## src/rtl/cpt_updown_mod_pkg.sv

```systemverilog
// cpt_updown_mod_pkg: shared direction and mode encodings for the compteur counters.
// Revision 1.0
`default_nettype none

package cpt_updown_mod_pkg;

  localparam logic CPT_UP   = 1'b1;
  localparam logic CPT_DOWN = 1'b0;
  localparam logic CPT_WRAP = 1'b1;
  localparam logic CPT_SAT  = 1'b0;

endpackage

`default_nettype wire

```

## src/rtl/cpt_next_val.sv

```systemverilog
// cpt_next_val: combinational next-count and terminal detection for cpt_updown_mod.
// Revision 1.0
`default_nettype none

module cpt_next_val
  import cpt_updown_mod_pkg::*;
#(
  parameter int SIZE = 8,
  parameter bit WRAP = 1'b1
) (
  input  logic [SIZE-1:0] out_i,
  input  logic [SIZE-1:0] limit_i,
  input  logic            up_down_i,
  input  logic            load_i,
  input  logic [SIZE-1:0] load_val_i,
  input  logic            activate_i,
  output logic [SIZE-1:0] next_o,
  output logic            term_o
);

  logic w_term;
  logic w_above;

  assign w_term  = (up_down_i == CPT_UP) ? (out_i >= limit_i) : (out_i == '0);
  // A count above a freshly lowered limit is pulled back, not treated as terminal.
  assign w_above = (out_i > limit_i);
  assign term_o  = w_term;

  always_comb begin
    next_o = out_i;
    if (load_i) begin
      next_o = (load_val_i > limit_i) ? limit_i : load_val_i;
    end else if (activate_i) begin
      if (up_down_i == CPT_UP) begin
        if (w_term) begin
          next_o = (WRAP == CPT_WRAP) ? '0 : limit_i;
        end else begin
          next_o = out_i + SIZE'(1);
        end
      end else begin
        if (w_term) begin
          next_o = (WRAP == CPT_WRAP) ? limit_i : '0;
        end else if (w_above) begin
          next_o = limit_i;
        end else begin
          next_o = out_i - SIZE'(1);
        end
      end
    end
  end

endmodule

`default_nettype wire

```

## src/rtl/cpt_updown_mod.sv

```systemverilog
// cpt_updown_mod: synchronous up/down modulo counter with load, wrap/saturate, tc and sticky ovf.
// Revision 1.0
`default_nettype none

module cpt_updown_mod
  import cpt_updown_mod_pkg::*;
#(
  parameter int SIZE    = 8,
  parameter bit WRAP    = 1'b1,
  parameter int RST_VAL = 0
) (
  input  logic            clk,
  input  logic            reset,
  input  logic            activate_i,
  input  logic            up_down_i,
  input  logic            load_i,
  input  logic [SIZE-1:0] load_val_i,
  input  logic [SIZE-1:0] limit_i,
  input  logic            clr_ovf_i,
  output logic [SIZE-1:0] out_o,
  output logic            tc_o,
  output logic            ovf_o
);

  localparam logic [SIZE-1:0] C_RST_VEC = SIZE'(RST_VAL);

  logic [SIZE-1:0] out_q;
  logic [SIZE-1:0] out_d;
  logic            ovf_q;
  logic            ovf_d;
  logic            w_term;
  logic            w_tc;

  cpt_next_val #(
    .SIZE (SIZE),
    .WRAP (WRAP)
  ) u_next (
    .out_i      (out_q),
    .limit_i    (limit_i),
    .up_down_i  (up_down_i),
    .load_i     (load_i),
    .load_val_i (load_val_i),
    .activate_i (activate_i),
    .next_o     (out_d),
    .term_o     (w_term)
  );

  assign w_tc = activate_i & ~load_i & ~reset & w_term;

  // Setting on tc takes precedence over a simultaneous clear request.
  always_comb begin
    ovf_d = ovf_q;
    if (w_tc) begin
      ovf_d = 1'b1;
    end else if (clr_ovf_i) begin
      ovf_d = 1'b0;
    end
  end

  always_ff @(posedge clk) begin
    if (reset) begin
      out_q <= C_RST_VEC;
      ovf_q <= 1'b0;
    end else begin
      out_q <= out_d;
      ovf_q <= ovf_d;
    end
  end

  assign out_o = out_q;
  assign tc_o  = w_tc;
  assign ovf_o = ovf_q;

endmodule

`default_nettype wire

```

## config.mk

```make
export PLATFORM = asap7
export DESIGN_NAME = cpt_updown_mod
export DESIGN_NICKNAME = d
export VERILOG_FILES = /design/src/rtl/cpt_updown_mod_pkg.sv /design/src/rtl/cpt_next_val.sv /design/src/rtl/cpt_updown_mod.sv
export SDC_FILE = /design/constraint.sdc
export NUM_CORES = 1
export LEC_CHECK = 0
export ABC_AREA = 1
export ABC_CLOCK_PERIOD_IN_PS = 377
export BUFFER_PORTS_ARGS = -buffer_cell BUFx2_ASAP7_75t_R
export CELL_PAD_IN_SITES_DETAIL_PLACEMENT = 0
export CELL_PAD_IN_SITES_GLOBAL_PLACEMENT = 2
export CORE_MARGIN = 1
export CORE_UTILIZATION = 25
export CORNER = TC
export CTS_CLUSTER_DIAMETER = 40
export DETAILED_ROUTE_END_ITERATION = 12
export HOLD_SLACK_MARGIN = 2.0
export PLACE_DENSITY_LB_ADDON = 0.1
export SYNTH_ARGS = -nofsm -noshare
export SYNTH_HDL_FRONTEND = slang
export SYNTH_SLANG_ARGS = --single-unit
```

## constraint.sdc

```tcl
# times in ps, capacitances in fF
create_clock -name clk -period 377 [get_ports clk]
set_input_delay 94.25 -clock clk [delete_from_list [all_inputs] [get_ports clk]]
set_output_delay 94.25 -clock clk [all_outputs]
set_load 5 [all_outputs]
```

==> metrics.md, run 1 <==
| Metric | Value |
|---|---|
| Htree depth | 1 |
| Post-synth top cells | 36 x OAI21x1, 35 x NAND2x1, 31 x NOR2x1 |
| Leakage | about 25 nW |
| F_max | about 2700 MHz |
| Worst Skew | between 3 and 4 ps |
| Syn Nets | 254 |
| Mapped Area | 25.02 sq um |
| Multi-input logic area | roughly 20 sq um |
| Cell taking the most area after synthesis | OAI21x1 |
| Worst endpoint required time | 283 ps |
| Starting Density | around 26% |
| Yosys warnings | 1 |
| Power density cells | 5685 mW/mm^2 |
| Largest net degree at the start of global routing | 11 |
| Cts bufs inserted | 3 |
| Die Height | about 12 microns |
| Tightest Pin Transition | 91.10 ps |
| Grt ovf | 0 |
| Non-Filler Instances | between 300 and 400 |
| Slew HR | between 70% and 80% |
| Drt total wl | 595 microns |
| Post-DP Area | between 20 and 30 sq um |
| CTS sink count | 9 |
| Root Buffer | BUFx2 |
| Placer congestion estimate | roughly 0.5 |
| Setup Viol. Count Final | 0 |
| Post-synthesis sequential area ratio | 10.49% |
| Area delta synth->final | 24.54% |
| Ant diodes | 0 |
| RSZ-0062 raised after global routing | false |
| Die ar. | 144.1 sq um |
| Clock Latency Late Sink | 40 ps |
| Crit path time final | 367.7 ps |
| Ys async rst share | 0% |
| Count leader, synth | OAI21x1 |
| Avg Vias per Cell | 5.399 |
| Post-DRT Antenna Nets | 0 |
| Drc violations | 0 |
| CP Launch Type | flop |
| Post-DP HPWL | between 500 and 600 microns |
| Fraction of layout cells with a size suffix above 1 | about two fifths |
| Top cells by area, synth | OAI21x1 17%, NAND2x1 12%, XOR2x2 12% |
| Hold WC Path Type | in2reg |
| Clk slew on worst S/H paths | 21 ps |
| Global-route wire length before repair | 949 microns |
| Fin Hold WS | 62.03 ps |
| Post-Syn Instances | 232 |
| Yosys top cell area share | between 10% and 20% |
| Avg Cell Area, Syn | 0.1078 sq um |
| Buffer depth of the longest clock path | 2 |
| Site row count | 36 |
| Crit end category | primary output |
| Buffers on Ports | 31 |
| Number of DRC markers in iteration 0 | 31 |
| Final Cycle Share | 97.52% |
| Synth Register Bits | 9 |
| Pins Over Slew Limit | 0 |
| Distinct cells, synth | 25 |
| Die extent in x | 12.00 microns |
| Hold buffer count at CTS | 0 |
| Fin Setup TNS | 0 ps |
| Status | finished, final reports clean |
| Register area | 2.683 sq um |
| Primary FF master, synth | DFFHQNx1 |
| Worst Path Max Fanout | 4 |
| Total track usage | under 10% |
| Core Region | 96.58 sq um |
| Final Cell Area | 31.16 sq um |
| Nets | 304 |
| IO Pins | 32 |
| Placed Instances | between 300 and 400 |
| Vias in the first global route | 1,905 |
| Fillers | 513 |
| DR WL/cell | ~1.7 microns |
| Worst setup path category | reg2out |
| Total number of vias | 1,906 |
| Maximum VDD drop | 899.6 uV |
| Detailed Routing Iterations Pass 1 | 3 |
| CTS tree | built |
| Maxcap violations | 0 |
| Critical Path AT | 273 ps |
| Final hold violation count | 0 |
==> cells by family (layout without fill, tap and decap cells) <==
family,after synthesis,count (layout),share of synthesized area (%)
AOI/OAI and AO/OA,65,65,30.24
and+or+nand+nor,91,91,33.92
xor gates and xnor gates,22,22,14.10
adders and majority gates,2,2,1.049
DFF,9,9,10.49
buffers and inverters,43,92,10.20
==> cell usage in the layout (no fill, tap or decap), types with 5 or more instances in the layout <==
cell      count
NAND2x1      34
XOR2x2       18
NOR2x1       31
DFFHQNx1      5
INVx1        27
BUFx2        35
BUFx3        26
OAI21x1      36
AOI21x1      24
AND2x2       11
==> critical path: stages (launching register included) <==
cell,delay (ps)
DFFHQNx2,77
XOR2x2,42
NAND2x1,9
OAI21x1,14
AOI21x1,19
NAND2x2,15
AND3x2,27
BUFx2,27
==> path summary, 6_finish.rpt <==
check / start / to / slack [ps] / cells after the start
setup / recovery: out_o[2]$_SDFFE_PP0P_ / tc_o / 9 / 7
hold / removal: reset / out_o[0]$_SDFFE_PP0P_ / 62 / 2
setup reg to reg: out_o[2]$_SDFFE_PP0P_ / out_o[7]$_SDFFE_PP0P_ / 66 / 10
hold reg to reg: ovf_o$_SDFFE_PP0P_ / ovf_o$_SDFFE_PP0P_ / 68 / 2
==> metrics by stage <==
step | util, % | setup WS [ps] | power (mW)
after floorplan | - | 9.184 | 0.1309
after global placement | 31.04 | 9.496 | 0.1534
after detailed placement | 31.04 | 9.445 | 0.1527
after CTS | 31.37 | 0.9336 | 0.1741
after global routing | 32.26 | 0.1623 | 0.1856
final | 32.26 | 9.341 | 0.1771
==> area by class of cell <==
cell class	count	share of cell area, %
inverters	30	4.352
well taps	72	6.738
repair buffers	58	15.02
clock buffers	4	0.9359
multi-input cells	180	64.34
flip-flops and latches	9	8.610
==> flip-flops by register name, indices dropped and copies added, names as in the netlist <==
register / count
ovf_o: 1
out_o: 8
==> what timing repair did <==
item	CTS	global route
setup buffers	0	8
resized for setup	2	3
endpoints found under the setup margin	1	1
==> routing by layer <==
layer | part of all wire (%) | wire, microns | global-route usage, %
M2 | 47 | 280 | 12.67
M3 | 46 | 272 | 9.721
M4 | 3.7 | 22 | 1.168
M5 | 3.2 | 19 | 1.487
M6 | 0 | 0 | 0
M7 | 0 | 0 | 0
==> power by group <==
group          switching [mW]  internal (mW)  leakage (nW)  total, mW
logic                  0.0659         0.0523          22.1      0.118
clock network          0.0111         0.0107         0.273     0.0219
registers             0.00452         0.0325          2.24     0.0370
(Power assumes the default switching activity.)
==> run 2: changes to the inputs <==
GPL_TIMING_DRIVEN = 0   (was default)
TNS_END_PERCENT = 100   (was default)
==> metrics.md, run 2 (synthesis gave the netlist of run 1 again) <==
| Metric | Value |
|---|---|
| Status | finished, final reports clean (unchanged) |
| Leakage | 23.65 nW (was 24.58 nW) |
| Cts bufs inserted | 3 (unchanged) |
| Ant diodes | 0 (unchanged) |
| Buffers on Ports | 26 (was 31) |
| Maximum VDD drop | 1021 uV (was 899.6 uV) |
| Site row count | 36 (unchanged) |
| RSZ-0062 raised after global routing | false (unchanged) |
| Slew HR | 70.87% (was 71.53%) |
| Global-route wire length before repair | 958 microns (was 949 microns) |
| Crit end category | primary output (unchanged) |
| Die ar. | 144.1 sq um (unchanged) |
| Detailed Routing Iterations Pass 1 | 2 (was 3) |
| CP Launch Type | input pin (was flop) |
| Die extent in x | 12.00 microns (unchanged) |
| Root Buffer | BUFx2 (unchanged) |
| Sw Share | 46.47% (was 46.01%) |
| Nets | 292 (was 304) |
| Avg Vias per Cell | 5.548 (was 5.399) |
| Fin Setup TNS | 0 ps (unchanged) |
| Hold WC Path Type | in2reg (unchanged) |
| Post-DP Area | 29.09 sq um (was 29.98 sq um) |
| Final Cycle Share | 98.07% (was 97.52%) |
| DR WL/cell | 1.765 microns (was 1.686 microns) |
| Worst Path Max Fanout | 5 (was 4) |
| Buffer depth of the longest clock path | 2 (unchanged) |
| Total number of vias | 1,892 (was 1,906) |
| R2r setup slk | 36 ps (was 66 ps) |
| Sequential Power Share | 19.2% (was 20.9%) |
| Htree depth | 1 (unchanged) |
| Final Cell Area | 30.30 sq um (was 31.16 sq um) |
| Clock Latency Late Sink | 40 ps (about the same) |
| Drt total wl | 602 microns (was 595 microns) |
| Tightest Pin Transition | 93.21 ps (was 91.10 ps) |
| Worst Skew | 2.412 ps (was 3.019 ps) |
| F_max | 2705 MHz (was 2720 MHz) |
| Maxcap violations | 0 (unchanged) |
| Clk pwr share | 12.5% (was 12.3%) |
| Critical Path AT | 275 ps (was 273 ps) |
| Crit path time final | 369.7 ps (was 367.7 ps) |
| Post-DRT Antenna Nets | 0 (unchanged) |
| IO Pins | 32 (unchanged) |
| CTS tree | built (unchanged) |
| Area delta synth->final | 21.10% (was 24.54%) |
| Worst setup path category | in2out (was reg2out) |
| Worst Hold Launch | reset (unchanged) |
| Post-DP HPWL | 503 microns (was 521.8 microns) |
| Most common cell after layout, fill and taps aside | OAI21x1 (unchanged) |
| Power share of the combinational group | 68.3% (was 66.8%) |
| Commonest non-fill, non-tap cells in the layout | 36 x OAI21x1, 34 x NAND2x1, 32 x BUFx2 (was 36 x OAI21x1, 35 x BUFx2, 34 x NAND2x1) |
| Drc violations | 0 (unchanged) |
| Starting Density | 25.91% (unchanged) |
| CTS sink count | 9 (unchanged) |
| Die Height | 12.00 microns (unchanged) |
| Total power draw | 174.4 uW (was 177.1 uW) |
| Clk slew on worst S/H paths | 20 ps (was 21 ps) |
| Switching pwr | 81.03 uW (was 81.50 uW) |
| Max FFs per register | 8 (unchanged) |
| Vias in the first global route | 1,897 (was 1,905) |
| Setup Viol. Count Final | 0 (unchanged) |
| Hold buffer count at CTS | 0 (unchanged) |
| Fillers | 532 (was 513) |
| Worst endpoint required time | 283 ps (about the same) |
| Internal | 93.31 uW (was 95.60 uW) |
| Largest net degree at the start of global routing | 11 (unchanged) |
| Grt ovf | 0 (unchanged) |
| Core Region | 96.58 sq um (unchanged) |
| Pins Over Slew Limit | 0 (unchanged) |
| Fraction of layout cells with a size suffix above 1 | 35.69% (was 39.86%) |
| Placer congestion estimate | 0.5041 (was 0.5096) |
| Total track usage | 5.239% (was 5.147%) |
| Number of DRC markers in iteration 0 | 7 (was 31) |
| R2r startpoint | out_o[2]$_SDFFE_PP0P_ (unchanged) |
| CP startpoint | limit_i[5] (was out_o[2]$_SDFFE_PP0P_) |
| Final hold violation count | 0 (unchanged) |
| Power density cells | 5755 mW/mm^2 (was 5685 mW/mm^2) |
## run 2: changes by cell type in the layout (fill, tap and decap cells not counted), sizes merged
| cell | previous run | this run |
|---|---|---|
| BUF | 62 | 50 |
## run 2: area by class of cell
cell class	count	area, sq um	share of cell area, %
Tap cell	72	2.100	6.930
Timing Repair Buffer	33	2.552	8.422
Sequential cell	9	2.624	8.662
Buffer	13	1.327	4.379
Clock buffer	4	0.2916	0.9625
Inverter	30	1.356	4.475
Multi-Input combinational cell	180	20.05	66.17
## run 2: layer usage
layer / global-route usage [%] / routed length (microns) / vias to the layer above
M1: - / - / 811
M5: 1.515 / 23 / 0
M7: 0 / 0 / -
M4: 1.005 / 20 / 22
M2: 13.10 / 289 / 1009
M6: 0 / 0 / 0
M3: 9.867 / 270 / 50
## run 2: power by group through the flow
stage,clock [mW],combinational [mW],sequential (mW)
detailed placement,0,0.115,0.0346
global route,0.0241,0.126,0.0335
floorplan,0,0.0965,0.0345
CTS,0.0228,0.118,0.0336
finish,0.0218,0.119,0.0335
global placement,0,0.115,0.0346
## run 2: worst max-delay path, stage by stage
cell and delay (ps):
BUFx2 24, XOR2x2 38, NAND2x1 10, NOR2x1 16, AOI21x1 22, NAND2x2 17, AND3x2 30, BUFx4f 22
## run 2: worst paths after layout
check	cells past startpoint	end
max	8	tc_o
min reg2reg	2	ovf_o$_SDFFE_PP0P_
min	2	out_o[0]$_SDFFE_PP0P_
max reg2reg	11	out_o[7]$_SDFFE_PP0P_
## run 2: timing repair
item	4_1_cts	5_1_grt
resized for setup	2	4
setup endpoints to repair	1	1
setup buffers	3	4
pin swaps	3	4
## run 2: through the flow
stage	cells	hold WS (ps)	utilization (%)	worst slack, ps
after global routing	341	62.34	31.37	0.5328
final	341	64.52	31.37	7.273
after CTS	337	62.65	30.77	3.420
after detailed placement	330	67.63	30.12	-41.79
after global placement	330	67.41	30.12	-43.25
after floorplan	232	88.96	-	9.184
==> run 3: changes to the inputs <==
SETUP_SLACK_MARGIN = 50.0   (was default)
==> metrics.md, run 3 (synthesis gave the netlist of run 1 again) <==
| Metric | Value |
|---|---|
| Status | finished, final reports clean (unchanged) |
| Hold WC Path Type | in2reg (unchanged) |
| Post-DRT Antenna Nets | 0 (unchanged) |
| Maxcap violations | 0 (unchanged) |
| Crit end category | primary output (unchanged) |
| Placer congestion estimate | 0.5004 (was 0.5041) |
| Die Height | 12.00 microns (unchanged) |
| Detailed Routing Iterations Pass 1 | 2 (unchanged) |
| Critical Path AT | 268 ps (was 275 ps) |
| Worst endpoint required time | 283 ps (about the same) |
| Crit path time final | 362.7 ps (was 369.7 ps) |
| Sequential Power Share | 18.5% (was 19.2%) |
| RSZ-0062 raised after global routing | true (was false) |
| Post-DP HPWL | 500 microns (was 503 microns) |
| Clock Latency Late Sink | 40 ps (about the same) |
| Number of DRC markers in iteration 0 | 34 (was 7) |
| Drc violations | 0 (unchanged) |
| Nets | 299 (was 292) |
| F_max | 2757 MHz (was 2705 MHz) |
| Max FFs per register | 8 (unchanged) |
| Slew HR | 69.21% (was 70.87%) |
| Grt ovf | 0 (unchanged) |
| Fin Setup TNS | 0 ps (unchanged) |
| CTS tree | built (unchanged) |
| Cts bufs inserted | 3 (unchanged) |
| Internal | 99.31 uW (was 93.31 uW) |
| Placed Instances | 330 (unchanged) |
| Starting Density | 25.91% (unchanged) |
| Ant diodes | 0 (unchanged) |
| Root Buffer | BUFx2 (unchanged) |
| Avg Vias per Cell | 5.592 (was 5.548) |
| Clk slew on worst S/H paths | 21 ps (was 20 ps) |
| Site row count | 36 (unchanged) |
| CP Launch Type | flop (was input pin) |
| Largest net degree at the start of global routing | 11 (unchanged) |
| Setup Viol. Count Final | 0 (unchanged) |
| Switching pwr | 83.19 uW (was 81.03 uW) |
| M2 wire length | 297 microns (was 289 microns) |
| Area delta synth->final | 26.11% (was 21.10%) |
| Tightest Pin Transition | 98.53 ps (was 93.21 ps) |
| Total number of vias | 1,946 (was 1,892) |
| DR WL/cell | 1.779 microns (was 1.765 microns) |
| Most common cell after layout, fill and taps aside | OAI21x1 (unchanged) |
| Vias in the first global route | 1,900 (was 1,897) |
| Worst setup path category | reg2out (was in2out) |
| Maximum VDD drop | 1207 uV (was 1021 uV) |
| Sw Share | 45.58% (was 46.47%) |
| Commonest non-fill, non-tap cells in the layout | 36 x OAI21x1, 34 x NAND2x1, 31 x NOR2x1 (was 36 x OAI21x1, 34 x NAND2x1, 32 x BUFx2) |
| Power density cells | 5785 mW/mm^2 (was 5755 mW/mm^2) |
| Clk pwr share | 12.2% (was 12.5%) |
| M4 routed WL | 20 microns (unchanged) |
| M3 WL | 283 microns (was 270 microns) |
| Core Region | 96.58 sq um (unchanged) |
| Power share of the combinational group | 69.3% (was 68.3%) |
| Die ar. | 144.1 sq um (unchanged) |
| Htree depth | 1 (unchanged) |
| Total power draw | 182.5 uW (was 174.4 uW) |
| Fraction of layout cells with a size suffix above 1 | 37.68% (was 35.69%) |
| Fillers | 531 (was 532) |
| CTS sink count | 9 (unchanged) |
| Die extent in x | 12.00 microns (unchanged) |
| Drt total wl | 619 microns (was 602 microns) |
| Worst Path Max Fanout | 3 (was 5) |
| Pins Over Slew Limit | 0 (unchanged) |
| Buffer depth of the longest clock path | 2 (unchanged) |
| Leakage | 25.74 nW (was 23.65 nW) |
| Hold buffer count at CTS | 0 (unchanged) |
| Global-route wire length before repair | 983 microns (was 958 microns) |
| Total track usage | 5.342% (was 5.239%) |
| Buffers on Ports | 26 (unchanged) |
| Worst Skew | 2.062 ps (was 2.412 ps) |
| Final Cycle Share | 96.22% (was 98.07%) |
| IO Pins | 32 (unchanged) |
| Final hold violation count | 0 (unchanged) |
| Non-Filler Instances | 348 (was 341) |
## run 3: cell types whose count changed in the layout (fill, tap and decap cells not counted), moves of 2 or more
cell     previous run  this run
BUFx6f              4         7
BUFx3              13        18
BUFx2              32        30
BUFx12f             0         2
## run 3: final timing paths
path	from	slack, ps	to	cells after the start
min reg2reg	ovf_o$_SDFFE_PP0P_	68	ovf_o$_SDFFE_PP0P_	2
max reg2reg	out_o[6]$_SDFFE_PP0P_	54	out_o[2]$_SDFFE_PP0P_	12
min	reset	66	out_o[0]$_SDFFE_PP0P_	2
max	out_o[6]$_SDFFE_PP0P_	14	tc_o	8
## run 3: cell type report
cell class | count | area (sq um) | area share, %
flip-flops and latches | 9 | 2.624 | 8.318
clock buffers | 4 | 0.2916 | 0.9242
well taps | 72 | 2.100 | 6.654
plain buffers | 13 | 1.793 | 5.684
inverters | 30 | 1.371 | 4.344
multi-input cells | 180 | 20.15 | 63.86
repair buffers | 40 | 3.222 | 10.21
## run 3: critical path: stages (launching register included)
cell and delay, ps:
DFFHQNx1 54, BUFx6f 22, XOR2x2 35, NAND2x2 12
NOR2x1 16, AOI21x1 22, NAND2x2 18, AND3x4 29
BUFx6f 19
## run 3: power by group through the flow
stage	logic [mW]	clock network [mW]	registers, mW
after floorplan	0.0978	0	0.0345
after global placement	0.116	0	0.0346
after detailed placement	0.116	0	0.0346
after CTS	0.125	0.0233	0.0337
after global routing	0.133	0.0245	0.0338
final	0.127	0.0222	0.0338
## run 3: routing by layer
| metal | vias to the layer above | share of wire, % | track usage [%] |
|---|---|---|---|
| M1 | 824 | - | - |
| M2 | 1044 | 48 | 13.62 |
| M3 | 55 | 46 | 9.992 |
| M4 | 23 | 3.2 | 0.8417 |
| M5 | 0 | 3.1 | 1.515 |
| M6 | 0 | 0 | 0 |
| M7 | - | 0 | 0 |
## run 3: through the flow
step | cell area (sq um) | setup slack (ps) | util, % | hold slack [ps]
finish | 31.55 | 14.26 | 32.67 | 65.82
global route | 31.55 | 3.806 | 32.67 | 62.58
CTS | 31.29 | 12.75 | 32.40 | 64.04
detailed placement | 29.54 | -34.68 | 30.59 | 68.23
global placement | 29.54 | -37.00 | 30.59 | 67.42
floorplan | 25.54 | 21.27 | - | 88.96
## run 3: timing repair
| action | in CTS | in global routing |
|---|---|---|
| resized for setup | 11 | 3 |
| setup buffers | 12 | 2 |
| pin swaps | 8 | 2 |
| setup endpoints to repair | 9 | 9 |
